==> config.mk <==
export PLATFORM = asap7
export DESIGN_NAME = vend_ctrl
export DESIGN_NICKNAME = d
export VERILOG_FILES = /design/src/rtl/vend_ctrl.sv
export SDC_FILE = /design/constraint.sdc
export NUM_CORES = 1
export LEC_CHECK = 0
export ABC_AREA = 1
export BUFFER_PORTS_ARGS = -buffer_cell BUFx2_ASAP7_75t_R
export CAP_MARGIN = 20
export CORE_MARGIN = 2
export CORE_UTILIZATION = 45
export CORNER = TC
export DETAILED_ROUTE_END_ITERATION = 7
export PLACE_DENSITY = 0.76
export SLEW_MARGIN = 25
export SYNTH_ARGS = -nofsm -noshare
export SYNTH_HDL_FRONTEND = slang
export SYNTH_SLANG_ARGS = --single-unit
export TNS_END_PERCENT = 20
==> constraint.sdc <==
# times in ps, capacitances in fF
create_clock -name clk -period 400 [get_ports clk]
set_clock_uncertainty 10 [all_clocks]
set_input_delay 40 -clock clk [delete_from_list [all_inputs] [get_ports clk]]
set_output_delay 40 -clock clk [all_outputs]
set_load 0.5 [all_outputs]
==> src/rtl/vend_ctrl.sv <==
// Vending machine controller: collects Q/D/N coins, requests a dispense at PRICE,
// and returns change or a full refund one coin pulse per cycle.
module vend_ctrl #(
  parameter int unsigned PRICE       = 75,
  parameter int unsigned CREDIT_W    = 8,
  parameter int unsigned ACK_TIMEOUT = 16
) (
  input  logic                clk,
  input  logic                rst,
  input  logic                Q_in,
  input  logic                D_in,
  input  logic                N_in,
  input  logic                cancel,
  input  logic                disp_ack,
  output logic                disp_req,
  output logic                chg_q,
  output logic                chg_d,
  output logic                chg_n,
  output logic                coin_reject,
  output logic                fault,
  output logic                busy,
  output logic [CREDIT_W-1:0] credit
);

  typedef enum logic [1:0] {StIdle, StCollect, StDispense, StChange} state_e;

  // Counter only needs to reach ACK_TIMEOUT-1; the timeout fires on that value.
  localparam int unsigned TmoW = (ACK_TIMEOUT > 1) ? $clog2(ACK_TIMEOUT) : 1;
  localparam logic [TmoW-1:0] TmoLast = TmoW'(ACK_TIMEOUT - 1);

  localparam logic [CREDIT_W-1:0] Price = CREDIT_W'(PRICE);
  localparam logic [CREDIT_W-1:0] Val25 = CREDIT_W'(25);
  localparam logic [CREDIT_W-1:0] Val10 = CREDIT_W'(10);
  localparam logic [CREDIT_W-1:0] Val5  = CREDIT_W'(5);

  state_e                state_q, state_d;
  logic [CREDIT_W-1:0]   credit_q, credit_d;
  logic [TmoW-1:0]       tmo_q, tmo_d;
  logic                  coin_reject_q, coin_reject_d;
  logic                  fault_q, fault_d;

  logic                  coin_any;
  logic                  coin_multi;
  logic                  accept;
  logic [CREDIT_W-1:0]   coin_val;
  logic [CREDIT_W-1:0]   chg_val;

  assign coin_any   = Q_in | D_in | N_in;
  assign coin_multi = (Q_in & D_in) | (Q_in & N_in) | (D_in & N_in);

  always_comb begin
    coin_val = '0;
    if (Q_in) begin
      coin_val = Val25;
    end else if (D_in) begin
      coin_val = Val10;
    end else if (N_in) begin
      coin_val = Val5;
    end
  end

  // Change pulses are decoded from state and credit, so they are Moore outputs.
  always_comb begin
    chg_q = 1'b0;
    chg_d = 1'b0;
    chg_n = 1'b0;
    if (state_q == StChange && credit_q != '0) begin
      if (credit_q >= Val25) begin
        chg_q = 1'b1;
      end else if (credit_q >= Val10) begin
        chg_d = 1'b1;
      end else begin
        chg_n = 1'b1;
      end
    end
  end

  always_comb begin
    chg_val = '0;
    if (chg_q) begin
      chg_val = Val25;
    end else if (chg_d) begin
      chg_val = Val10;
    end else if (chg_n) begin
      chg_val = Val5;
    end
  end

  always_comb begin
    state_d  = state_q;
    credit_d = credit_q;
    tmo_d    = '0;
    fault_d  = 1'b0;
    accept   = 1'b0;

    unique case (state_q)
      StIdle: begin
        accept = 1'b1;
        if (coin_any) begin
          credit_d = credit_q + coin_val;
          state_d  = StCollect;
        end
      end
      StCollect: begin
        if (credit_q >= Price) begin
          credit_d = credit_q - Price;
          state_d  = StDispense;
        end else if (cancel) begin
          state_d = StChange;
        end else begin
          accept = 1'b1;
          if (coin_any) begin
            credit_d = credit_q + coin_val;
          end
        end
      end
      StDispense: begin
        if (disp_ack) begin
          state_d = (credit_q != '0) ? StChange : StIdle;
        end else if (tmo_q == TmoLast) begin
          // Item never left the mechanism: give the price back along with any change.
          fault_d  = 1'b1;
          credit_d = credit_q + Price;
          state_d  = StChange;
        end else begin
          tmo_d = tmo_q + 1'b1;
        end
      end
      StChange: begin
        if (credit_q == '0) begin
          state_d = StIdle;
        end else begin
          credit_d = credit_q - chg_val;
        end
      end
      default: state_d = StIdle;
    endcase

    // An accepting state keeps the highest-priority coin; everything else bounces.
    coin_reject_d = accept ? coin_multi : coin_any;
  end

  always_ff @(posedge clk or posedge rst) begin
    if (rst) begin
      state_q       <= StIdle;
      credit_q      <= '0;
      tmo_q         <= '0;
      coin_reject_q <= 1'b0;
      fault_q       <= 1'b0;
    end else begin
      state_q       <= state_d;
      credit_q      <= credit_d;
      tmo_q         <= tmo_d;
      coin_reject_q <= coin_reject_d;
      fault_q       <= fault_d;
    end
  end

  assign disp_req    = (state_q == StDispense);
  assign busy        = (state_q == StDispense) || (state_q == StChange);
  assign coin_reject = coin_reject_q;
  assign fault       = fault_q;
  assign credit      = credit_q;

endmodule
==> metrics.yaml, run 1 <==
worst_setup_path:
  cp_slowest_cell: "DFFASRHQNx1"
  critical_path_class: "flip-flop to flip-flop"
  cp.required_ps: 417
  arrival_ps: 398
  worstPathCellList: "NAND2x1, NOR2x1, NAND3x2, NOR2x2, NOR2x1, NAND2x1, FAx1, OA22x2, AO21x1, OAI21x1"
  critPathTopFamily: "simple AND/OR/NAND/NOR gates"
  crit_buf_inv: 0
  cpPeakStageDelay_ps: 78
  crit_start: "credit[7]"
  startpoint_type: "flip-flop"
  cp_max_fo: 4
  endpoint_kind: "flip-flop"
  rr_startpoint: "credit[7]"
worst_hold_path:
  hold_class: "input pin to flip-flop"
  hold_path_startpoint: "disp_ack"
detailed_routing:
  routedWlPerCell_um: 1.57
  totalWireLength_um: 563
  m4WireLength_um: 59
  route.m3.wl_um: 274
  drt_iter0_drc: 24
  route.layer.m2.wl_um: 214
  via_per_inst: 6.04
  firstDrtPassIters: 3
  ant_nets: 0
  route.detailed.drc: 0
  vias: 2163
placed_design:
  dpl.hpwl_um: 473
  dp_slack_ps: 1.89
  place.gp.congestion: 0.530
  numPortBuffers: 21
yosys:
  synth_area_um2: 29.7
  syn_inst: 247
  synth_top_area_frac: 0.204
  yosys.cell_types.count: 40
  synth_largest_area_cell: "DFFASRHQNx1"
  synth-seq-area-share: 0.204
  synth.top_cells.by_area: "DFFASRHQNx1 (20%), NOR2x1 (9.4%), AOI21x1 (8.2%)"
  synth_seq_cells: 16
  syn_area_per_cell_um2: 0.120
  ys_warn_count: 1
timing:
  fin_crit_ps: 381
  slew_viol_final: 0
  fin_ws_ps: 18.6
  timing.fmax_mhz: 2620
  period_share: 0.953
  maxSlewHeadroom: 0.556
  worst_hold_slack_ps: 9.74
  worstMarginPinSlew_ps: 142
  finalHoldViolations: 0
  tns_ps: 0
  rsz0062_at_grt: "false"
  setup_viol_count_final: 0
floorplanning:
  ios: 22
  core_region_area_um2: 63.0
  die_h_um: 12.1
  die_w_um: 12.1
  fp.dieArea_um2: 147
  rows: 29
  initial_core_util: 0.472
grt:
  first_global_vias: 2013
  use_m2: 0.107
  grt_overflow_total: 0
  busiest_layer: "M2"
  grtUsagem4: 0.0104
  use_m3: 0.0943
  grt_first_pass_wirelength_um: 919
  grt_max_degree: 17
  grt_usage: 0.0468
finish:
  nets: 313
  area.growth.synth_to_final_pct: 16.3
  fillers: 343
  drive_above_1_share: 0.340
  seq_area_um2: 6.07
  final_common_cell: "INVx1"
  final_cell_mix: "INVx1 (36), NOR2x1 (32), BUFx2 (24), NAND2x1 (23), AOI21x1 (21)"
  n_antenna_cell: 0
  multi_input_area_um2: 19.9
outcome:
  status: "complete, no violations"
clocking:
  cts_tree: "built"
  root_buffer: "BUFx2"
  clk_latency_ps: 44
  cts_buffer_depth: 2
  cts_resized: 0
  cts.sinks: 16
  htreeDepth: 1
  clk_pin_slew_worst_paths_ps: 28
  numCtsBuffers: 3
power_and_ir_drop:
  ir_drop_mv: 4.09
  p_leak_nw: 24.5
  powerDensity_mw_per_mm2: 21100
job:
  maxCapViolCount: 0
area by class of cell:
| type | count | share of cell area |
|---|---|---|
| well taps | 58 | 0.0489 |
| inverters | 46 | 0.0721 |
| repair buffers | 43 | 0.103 |
| flip-flops and latches | 16 | 0.175 |
| tie cells | 16 | 0.0202 |
| clock buffers | 3 | 0.00632 |
| multi-input cells | 176 | 0.574 |
power breakdown:
part / switching (W) / internal [W] / total (W)
clock network: 0.0000148 / 0.00000783 / 0.0000226
registers: 0.0000191 / 0.0000720 / 0.0000910
logic: 0.000352 / 0.000263 / 0.000615
final timing paths:
| kind | depth (start not counted) | slack (ps) | endpoint |
|---|---|---|---|
| max | 10 | 19 | credit[1] |
| min | 3 | 10 | tmo_q[0] |
| max reg2reg | 10 | 19 | credit[1] |
| min reg2reg | 2 | 60 | tmo_q[1] |
| max in group asynchronous | 2 | 337 | credit[6] |
| min in group asynchronous | 2 | 15 | tmo_q[3] |
worst register-to-register path, stage delays in order (launching register included):
cell and delay, ps:
DFFASRHQNx1 78, NAND2x1 32, NOR2x1 29, NAND3x2 33
NOR2x2 21, NOR2x1 19, NAND2x1 14, FAx1 65
OA22x2 32, AO21x1 24, OAI21x1 9
layer usage:
layer / part of all wire / vias up
M7: 0 / -
M6: 0 / 0
M4: 0.10 / 10
M3: 0.49 / 100
M1: - / 864
M5: 0.025 / 0
M2: 0.38 / 1189
kinds of logic after synthesis:
family / Yosys count / synth area share
and+or+nand+nor: 96 / 0.330
AOI/OAI and AO/OA: 65 / 0.252
buffers and inverters: 54 / 0.127
DFF: 16 / 0.204
xor gates and xnor gates: 10 / 0.0539
adders and majority gates: 5 / 0.0319
other: 1 / 0.00147
flip-flops by register name, indices dropped and copies added (netlist names):
signal	count
coin_reject	1
credit	8
fault	1
state_q	2
tmo_q	4
synthesized netlist by cell type:
library cell / n
AND2x2: 9
AND2x4: 4
AND3x1: 10
AO21x1: 11
AO21x2: 1
AO22x1: 2
AO32x1: 1
AOI211x1: 3
AOI21x1: 21
AOI22x1: 3
BUFx12f: 2
BUFx3: 2
BUFx6f: 4
DFFASRHQNx1: 16
FAx1: 4
INVx1: 36
INVx11: 2
INVx2: 4
INVx3: 3
INVx4: 1
MAJx2: 1
NAND2x1: 23
NAND2x2: 4
NAND3x1: 2
NAND3x2: 1
NOR2x1: 32
NOR2x2: 4
NOR3x1: 2
NOR3x2: 1
OA211x2: 1
OA21x2: 7
OA22x2: 1
OAI21x1: 13
OAI22x1: 1
OR2x2: 2
OR3x1: 1
OR4x1: 1
TIEHIx1: 1
XNOR2x2: 1
XOR2x2: 9
per-stage QoR:
step                 util  total power, W  instances  instance area (µm²)
floorplan               -        0.000636        262                 30.4
CTS                 0.548        0.000731        357                 34.5
global placement    0.544        0.000702        354                 34.3
finish              0.549        0.000729        358                 34.6
detailed placement  0.544        0.000707        354                 34.3
global route        0.549        0.000764        358                 34.6
timing repair:
action,4_1_cts,5_1_grt
setup buffers,0,1
setup endpoints to repair,0,3
hold buffers,0,0
Power figures use the tool's default switching activity.
==> run 2, diff against run 1 <==
--- a/config.mk
+++ b/config.mk
@@ -8,6 +8,7 @@
 export ABC_AREA = 1
 export BUFFER_PORTS_ARGS = -buffer_cell BUFx2_ASAP7_75t_R
 export CAP_MARGIN = 20
+export CORE_ASPECT_RATIO = 0.9
 export CORE_MARGIN = 2
 export CORE_UTILIZATION = 45
 export CORNER = TC
==> run 2 against run 1 <==
- sequential cell count unchanged
- final cell count fell by 2.5%
- clock-buffer cell count did not move
- critical path depth grew 2
- largest power group unchanged
- global-route usage rose by 0.14 points
- worst setup slack worse by 5.9 ps
- register-to-register slack lost 6 ps
- highest routed layer unchanged
- routed wire length rose by 1.6%
- combinational power decreased by 2%
- total power down 1.5%
==> metrics.yaml, run 2 (synthesized netlist as in run 1, its figures left out) <==
timing:
  fin_crit_ps: 387  # was 381 ps
  worstMarginPinSlew_ps: 145  # was 142 ps
  setup_viol_count_final: 0  # unchanged
  slew_viol_final: 0  # unchanged
  fin_ws_ps: 12.7  # was 18.6 ps
  finalHoldViolations: 0  # unchanged
  timing.fmax_mhz: 2580  # was 2620 MHz
  period_share: 0.968  # was 0.953
  worst_hold_slack_ps: 8.37  # was 9.74 ps
  maxSlewHeadroom: 0.546  # was 0.556
  rsz0062_at_grt: "true"  # was false
power_and_ir_drop:
  powerDensity_mw_per_mm2: 21100  # about the same
  p_leak_nw: 23.9  # was 24.5 nW
  power.total_w: 0.000718  # was 0.000729 W
  sw_frac_of_total: 0.536  # was 0.529
  power_frac_seq: 0.130  # was 0.125
  pwr-share-clk: 0.032  # was 0.031
  ir_drop_mv: 3.99  # was 4.09 mV
  power_frac_comb: 0.838  # was 0.844
  p_switching_w: 0.000385  # was 0.000386 W
  intPower_w: 0.000333  # was 0.000343 W
finish:
  area.growth.synth_to_final_pct: 14.5  # was 16.3%
  fillers: 353  # was 343
  final_cell_mix: "INVx1 (36), NOR2x1 (32), BUFx2 (24), NAND2x1 (22), AOI21x1 (21)"  # was INVx1 (36), NOR2x1 (32), BUFx2 (24), NAND2x1 (23), AOI21x1 (21)
  n_antenna_cell: 0  # unchanged
  final_util: 0.551  # was 0.549
  final_common_cell: "INVx1"  # unchanged
  drive_above_1_share: 0.332  # was 0.340
  largest_register_ffs: 8  # unchanged
  nets: 308  # was 313
worst_setup_path:
  cp.required_ps: 417  # about the same
  critical_path_class: "flip-flop to flip-flop"  # unchanged
  ff2ff_setup_slack_ps: 13  # was 19 ps
  crit_start: "credit[2]"  # was credit[7]
  arrival_ps: 404  # was 398 ps
  worstSetupEndpoint: "credit[7]"  # was credit[1]
  startpoint_type: "flip-flop"  # unchanged
  rr_startpoint: "credit[2]"  # was credit[7]
  cp_max_fo: 9  # was 4
  worstRegToRegCells: 12  # was 10
  r2r-end: "credit[7]"  # was credit[1]
  endpoint_kind: "flip-flop"  # unchanged
placed_design:
  numPortBuffers: 21  # unchanged
  dpl.hpwl_um: 486  # was 473 µm
  place.gp.congestion: 0.551  # was 0.530
  dp_slack_ps: -3.07  # was 1.89 ps
detailed_routing:
  drt_iter0_drc: 57  # was 24
  totalWireLength_um: 572  # was 563 µm
  routedWlPerCell_um: 1.64  # was 1.57 µm
  vias: 2156  # was 2163
  firstDrtPassIters: 2  # was 3
  via_per_inst: 6.18  # was 6.04
  route.detailed.drc: 0  # unchanged
  ant_nets: 0  # unchanged
grt:
  grt_max_degree: 17  # unchanged
  grt_overflow_total: 0  # unchanged
  grt_usage: 0.0482  # was 0.0468
  grt_first_pass_wirelength_um: 948  # was 919 µm
  first_global_vias: 1983  # was 2013
clocking:
  cts_buffer_depth: 2  # unchanged
  cts.sinks: 16  # unchanged
  clk_latency_ps: 45  # was 44 ps
  clk_pin_slew_worst_paths_ps: 29  # was 28 ps
  htreeDepth: 1  # unchanged
  numCtsBuffers: 3  # unchanged
  cts_resized: 0  # unchanged
  cts_tree: "built"  # unchanged
  post_cts.repair.setup_buffers: 0  # unchanged
  root_buffer: "BUFx2"  # unchanged
  cts-hold-fix-buffers: 0  # unchanged
worst_hold_path:
  hold_path_startpoint: "disp_ack"  # unchanged
  hold_class: "input pin to flip-flop"  # unchanged
  hold_path_depth: 3  # unchanged
job:
  maxCapViolCount: 0  # unchanged
floorplanning:
  fp.dieArea_um2: 147  # about the same
  core_region_area_um2: 61.8  # was 63.0 µm²
  rows: 27  # was 29
  ios: 22  # unchanged
  initial_core_util: 0.481  # was 0.472
  die_w_um: 12.6  # was 12.1 µm
  die_h_um: 11.7  # was 12.1 µm
outcome:
  status: "complete, no violations"  # unchanged
[run 2: layout make-up]
type	count	area (µm²)	area share
Sequential cell	16	6.07	0.178
Tap cell	54	1.57	0.0463
Timing Repair Buffer	38	3.08	0.0904
Clock buffer	3	0.219	0.00642
Multi-Input combinational cell	176	19.9	0.585
Tie cell	16	0.700	0.0206
Inverter	46	2.49	0.0732
[run 2: critical path, stage by stage, from the launching register on]
cell,delay [ps]
DFFASRHQNx1,72
BUFx3,37
INVx3,13
AO21x2,35
NAND2x2,18
AND2x4,23
NOR2x2,13
NOR2x2,19
NAND2x2,18
OA21x2,38
BUFx3,31
AND2x4,24
AOI21x1,10
[run 2: power by group through the flow]
stage	sequential, W	combinational (W)	clock (W)
2_1_floorplan	0.0000881	0.000547	0
3_3_place_gp	0.0000939	0.000598	0
3_5_place_dp	0.0000941	0.000603	0
4_1_cts	0.0000927	0.000604	0.0000237
5_1_grt	0.0000950	0.000633	0.0000252
6_report	0.0000936	0.000601	0.0000229
[run 2: worst min-delay path by stage]
stage / end / slack (ps)
final: tmo_q[0] / 8
after global routing: tmo_q[0] / 6
after CTS: tmo_q[0] / 6
after detailed placement: tmo_q[2] / 62
after global placement: tmo_q[2] / 60
after floorplan: coin_reject / 41
[run 2: per-layer routing]
layer	wire length, µm	track usage	up-vias	share of wire
M1	-	-	856	-
M2	226	0.107	1191	0.40
M3	281	0.0976	90	0.49
M4	47	0.0177	19	0.082
M5	16	0.00944	0	0.028
M6	0	0	0	0
M7	0	0	-	0
[run 2: through the flow]
| step | instances | setup TNS [ps] | instance area [µm²] |
|---|---|---|---|
| 3_3_place_gp | 346 | 0 | 33.8 |
| 3_5_place_dp | 346 | -3.07 | 33.8 |
| 4_1_cts | 349 | 0 | 34.0 |
| 5_1_grt | 349 | -2.67 | 34.0 |
| 2_1_floorplan | 262 | 0 | 30.4 |
| 6_report | 349 | 0 | 34.0 |
==> run 3, diff against run 2 <==
--- a/config.mk
+++ b/config.mk
@@ -13,6 +13,7 @@
 export CORE_UTILIZATION = 45
 export CORNER = TC
 export DETAILED_ROUTE_END_ITERATION = 7
+export MAX_ROUTING_LAYER = M5
 export PLACE_DENSITY = 0.76
 export SLEW_MARGIN = 25
 export SYNTH_ARGS = -nofsm -noshare
==> run 3 against run 2 <==
- clock power about the same
- critical path type unchanged
- highest routed layer unchanged
- largest cell class unchanged
- worst setup slack improved by 5.5 ps
- maximum frequency rose by 1.4%
- sequential share of layout area shrank 0.11 points
- worst hold slack better by 0.17 ps
- die area stayed put
==> metrics.yaml, run 3 (synthesized netlist as in run 1, its figures left out) <==
worst_setup_path:
  arrival_ps: 399  # was 404 ps
  rr_startpoint: "credit[3]"  # was credit[2]
  ff2ff_setup_slack_ps: 18  # was 13 ps
  critical_path_class: "flip-flop to flip-flop"  # unchanged
  worstPathCellList: "BUFx3, INVx11, NOR3x1, NAND2x1, NOR2x1, NOR2x1, NAND2x1, FAx1, NOR3x2, AOI211x1, OAI21x1, AOI21x1"  # was BUFx3, INVx3, AO21x2, NAND2x2, AND2x4, NOR2x2, NOR2x2, NAND2x2, OA21x2, BUFx3, AND2x4, AOI21x1
  startpoint_type: "flip-flop"  # unchanged
  cp_max_fo: 8  # was 9
  cpPeakStageDelay_ps: 71  # was 72 ps
  worstRegToRegCells: 12  # unchanged
  crit_buf_inv: 2  # was 3
  cp.required_ps: 417  # about the same
  cp_slowest_cell: "DFFASRHQNx1"  # unchanged
  r2r-end: "credit[6]"  # was credit[7]
  critPathTopFamily: "simple AND/OR/NAND/NOR gates"  # unchanged
  endpoint_kind: "flip-flop"  # unchanged
clocking:
  post_cts.repair.setup_buffers: 0  # unchanged
  cts-hold-fix-buffers: 0  # unchanged
  cts_buffer_depth: 2  # unchanged
  cts_tree: "built"  # unchanged
  clk_latency_ps: 45  # about the same
  htreeDepth: 1  # unchanged
  cts_resized: 0  # unchanged
  root_buffer: "BUFx2"  # unchanged
  clk_pin_slew_worst_paths_ps: 29  # about the same
  numCtsBuffers: 3  # unchanged
  cts.sinks: 16  # unchanged
floorplanning:
  die_h_um: 11.7  # unchanged
  initial_core_util: 0.481  # unchanged
  die_w_um: 12.6  # unchanged
  ios: 22  # unchanged
  fp.dieArea_um2: 147  # unchanged
  rows: 27  # unchanged
  core_region_area_um2: 61.8  # unchanged
outcome:
  status: "complete, no violations"  # unchanged
detailed_routing:
  firstDrtPassIters: 3  # was 2
  ant_nets: 0  # unchanged
  route.detailed.drc: 0  # unchanged
  totalWireLength_um: 574  # was 572 µm
  vias: 2133  # was 2156
  drt_iter0_drc: 45  # was 57
  m4WireLength_um: 54  # was 47 µm
  routedWlPerCell_um: 1.63  # was 1.64 µm
  via_per_inst: 6.06  # was 6.18
  route.layer.m2.wl_um: 222  # was 226 µm
  route.m3.wl_um: 276  # was 281 µm
power_and_ir_drop:
  p_switching_w: 0.000385  # about the same
  p_leak_nw: 24.1  # was 23.9 nW
  intPower_w: 0.000336  # was 0.000333 W
  power_frac_seq: 0.126  # was 0.130
  ir_drop_mv: 3.97  # was 3.99 mV
  power_frac_comb: 0.843  # was 0.838
  sw_frac_of_total: 0.534  # was 0.536
  pwr-share-clk: 0.032  # about the same
  powerDensity_mw_per_mm2: 21100  # about the same
timing:
  fin_crit_ps: 382  # was 387 ps
  rsz0062_at_grt: "false"  # was true
  setup_viol_count_final: 0  # unchanged
  maxSlewHeadroom: 0.543  # was 0.546
  fin_ws_ps: 18.2  # was 12.7 ps
  slew_viol_final: 0  # unchanged
  period_share: 0.955  # was 0.968
  finalHoldViolations: 0  # unchanged
  worstMarginPinSlew_ps: 146  # was 145 ps
  tns_ps: 0  # unchanged
  timing.fmax_mhz: 2620  # was 2580 MHz
placed_design:
  dp_slack_ps: 1.92  # was -3.07 ps
  dpl.hpwl_um: 493  # was 486 µm
  place.gp.congestion: 0.628  # was 0.551
  numPortBuffers: 21  # unchanged
finish:
  n_antenna_cell: 0  # unchanged
  largest_register_ffs: 8  # unchanged
  drive_above_1_share: 0.336  # was 0.332
  area.growth.synth_to_final_pct: 15.1  # was 14.5%
  nets: 311  # was 308
  final_common_cell: "INVx1"  # unchanged
  multi_input_area_um2: 19.9  # about the same
  final_cell_mix: "INVx1 (36), NOR2x1 (32), BUFx2 (24), NAND2x1 (23), AOI21x1 (21)"  # was INVx1 (36), NOR2x1 (32), BUFx2 (24), NAND2x1 (22), AOI21x1 (21)
  seq_area_um2: 6.07  # unchanged
  fillers: 363  # was 353
grt:
  grt_usage: 0.0630  # was 0.0482
  first_global_vias: 2018  # was 1983
  grt_first_pass_wirelength_um: 957  # was 948 µm
  grt_overflow_total: 0  # unchanged
  grt_max_degree: 17  # unchanged
job:
  maxCapViolCount: 0  # unchanged
worst_hold_path:
  hold_class: "input pin to flip-flop"  # unchanged
  hold_end: "tmo_q[0]"  # unchanged
  hold_path_startpoint: "disp_ack"  # unchanged
  hold_path_depth: 3  # unchanged
[run 3: final cells by class]
cell class / count / area share
clock buffers: 3 / 0.00639
inverters: 46 / 0.0728
multi-input cells: 176 / 0.580
flip-flops and latches: 16 / 0.177
well taps: 54 / 0.0460
tie cells: 16 / 0.0204
repair buffers: 41 / 0.0975
[run 3: metal layers]
| layer | part of all wire | global-route usage |
|---|---|---|
| M2 | 0.39 | 0.105 |
| M3 | 0.48 | 0.0984 |
| M4 | 0.094 | 0.0201 |
| M5 | 0.037 | 0.0105 |
| M6 | 0 | - |
| M7 | 0 | - |
[run 3: stage by stage]
stage	hold slack [ps]	util	total power, W	cells	cell area, µm²
2_1_floorplan	41.3	-	0.000636	262	30.4
3_3_place_gp	60.4	0.548	0.000692	347	33.9
3_5_place_dp	61.2	0.548	0.000698	347	33.9
4_1_cts	7.12	0.551	0.000722	350	34.1
5_1_grt	7.45	0.554	0.000755	352	34.2
6_report	8.54	0.554	0.000722	352	34.2
[run 3: how the worst max path moves through the flow]
stage	from	to	slack (ps)	depth (start not counted)
after floorplan	credit[2]	credit[1]	5	11
final	credit[3]	credit[6]	18	12
after global routing	credit[3]	credit[6]	0.2	12
after global placement	D_in	credit[7]	7	15
after CTS	credit[1]	credit[6]	10	11
after detailed placement	D_in	credit[7]	2	15
[run 3: power groups by stage]
stage	clock network [W]	registers, W	logic, W
final	0.0000230	0.0000906	0.000608
after global routing	0.0000247	0.0000921	0.000639
after CTS	0.0000237	0.0000926	0.000605
after detailed placement	0	0.0000940	0.000604
after global placement	0	0.0000940	0.000598
after floorplan	0	0.0000881	0.000547
[run 3: worst register-to-register path, stage delays in order (launching register included)]
cell and delay, ps:
DFFASRHQNx1 71, BUFx3 42, INVx11 18, NOR3x1 22, NAND2x1 21, NOR2x1 18
NOR2x1 20, NAND2x1 14, FAx1 41, NOR3x2 36, AOI211x1 23, OAI21x1 14
AOI21x1 14
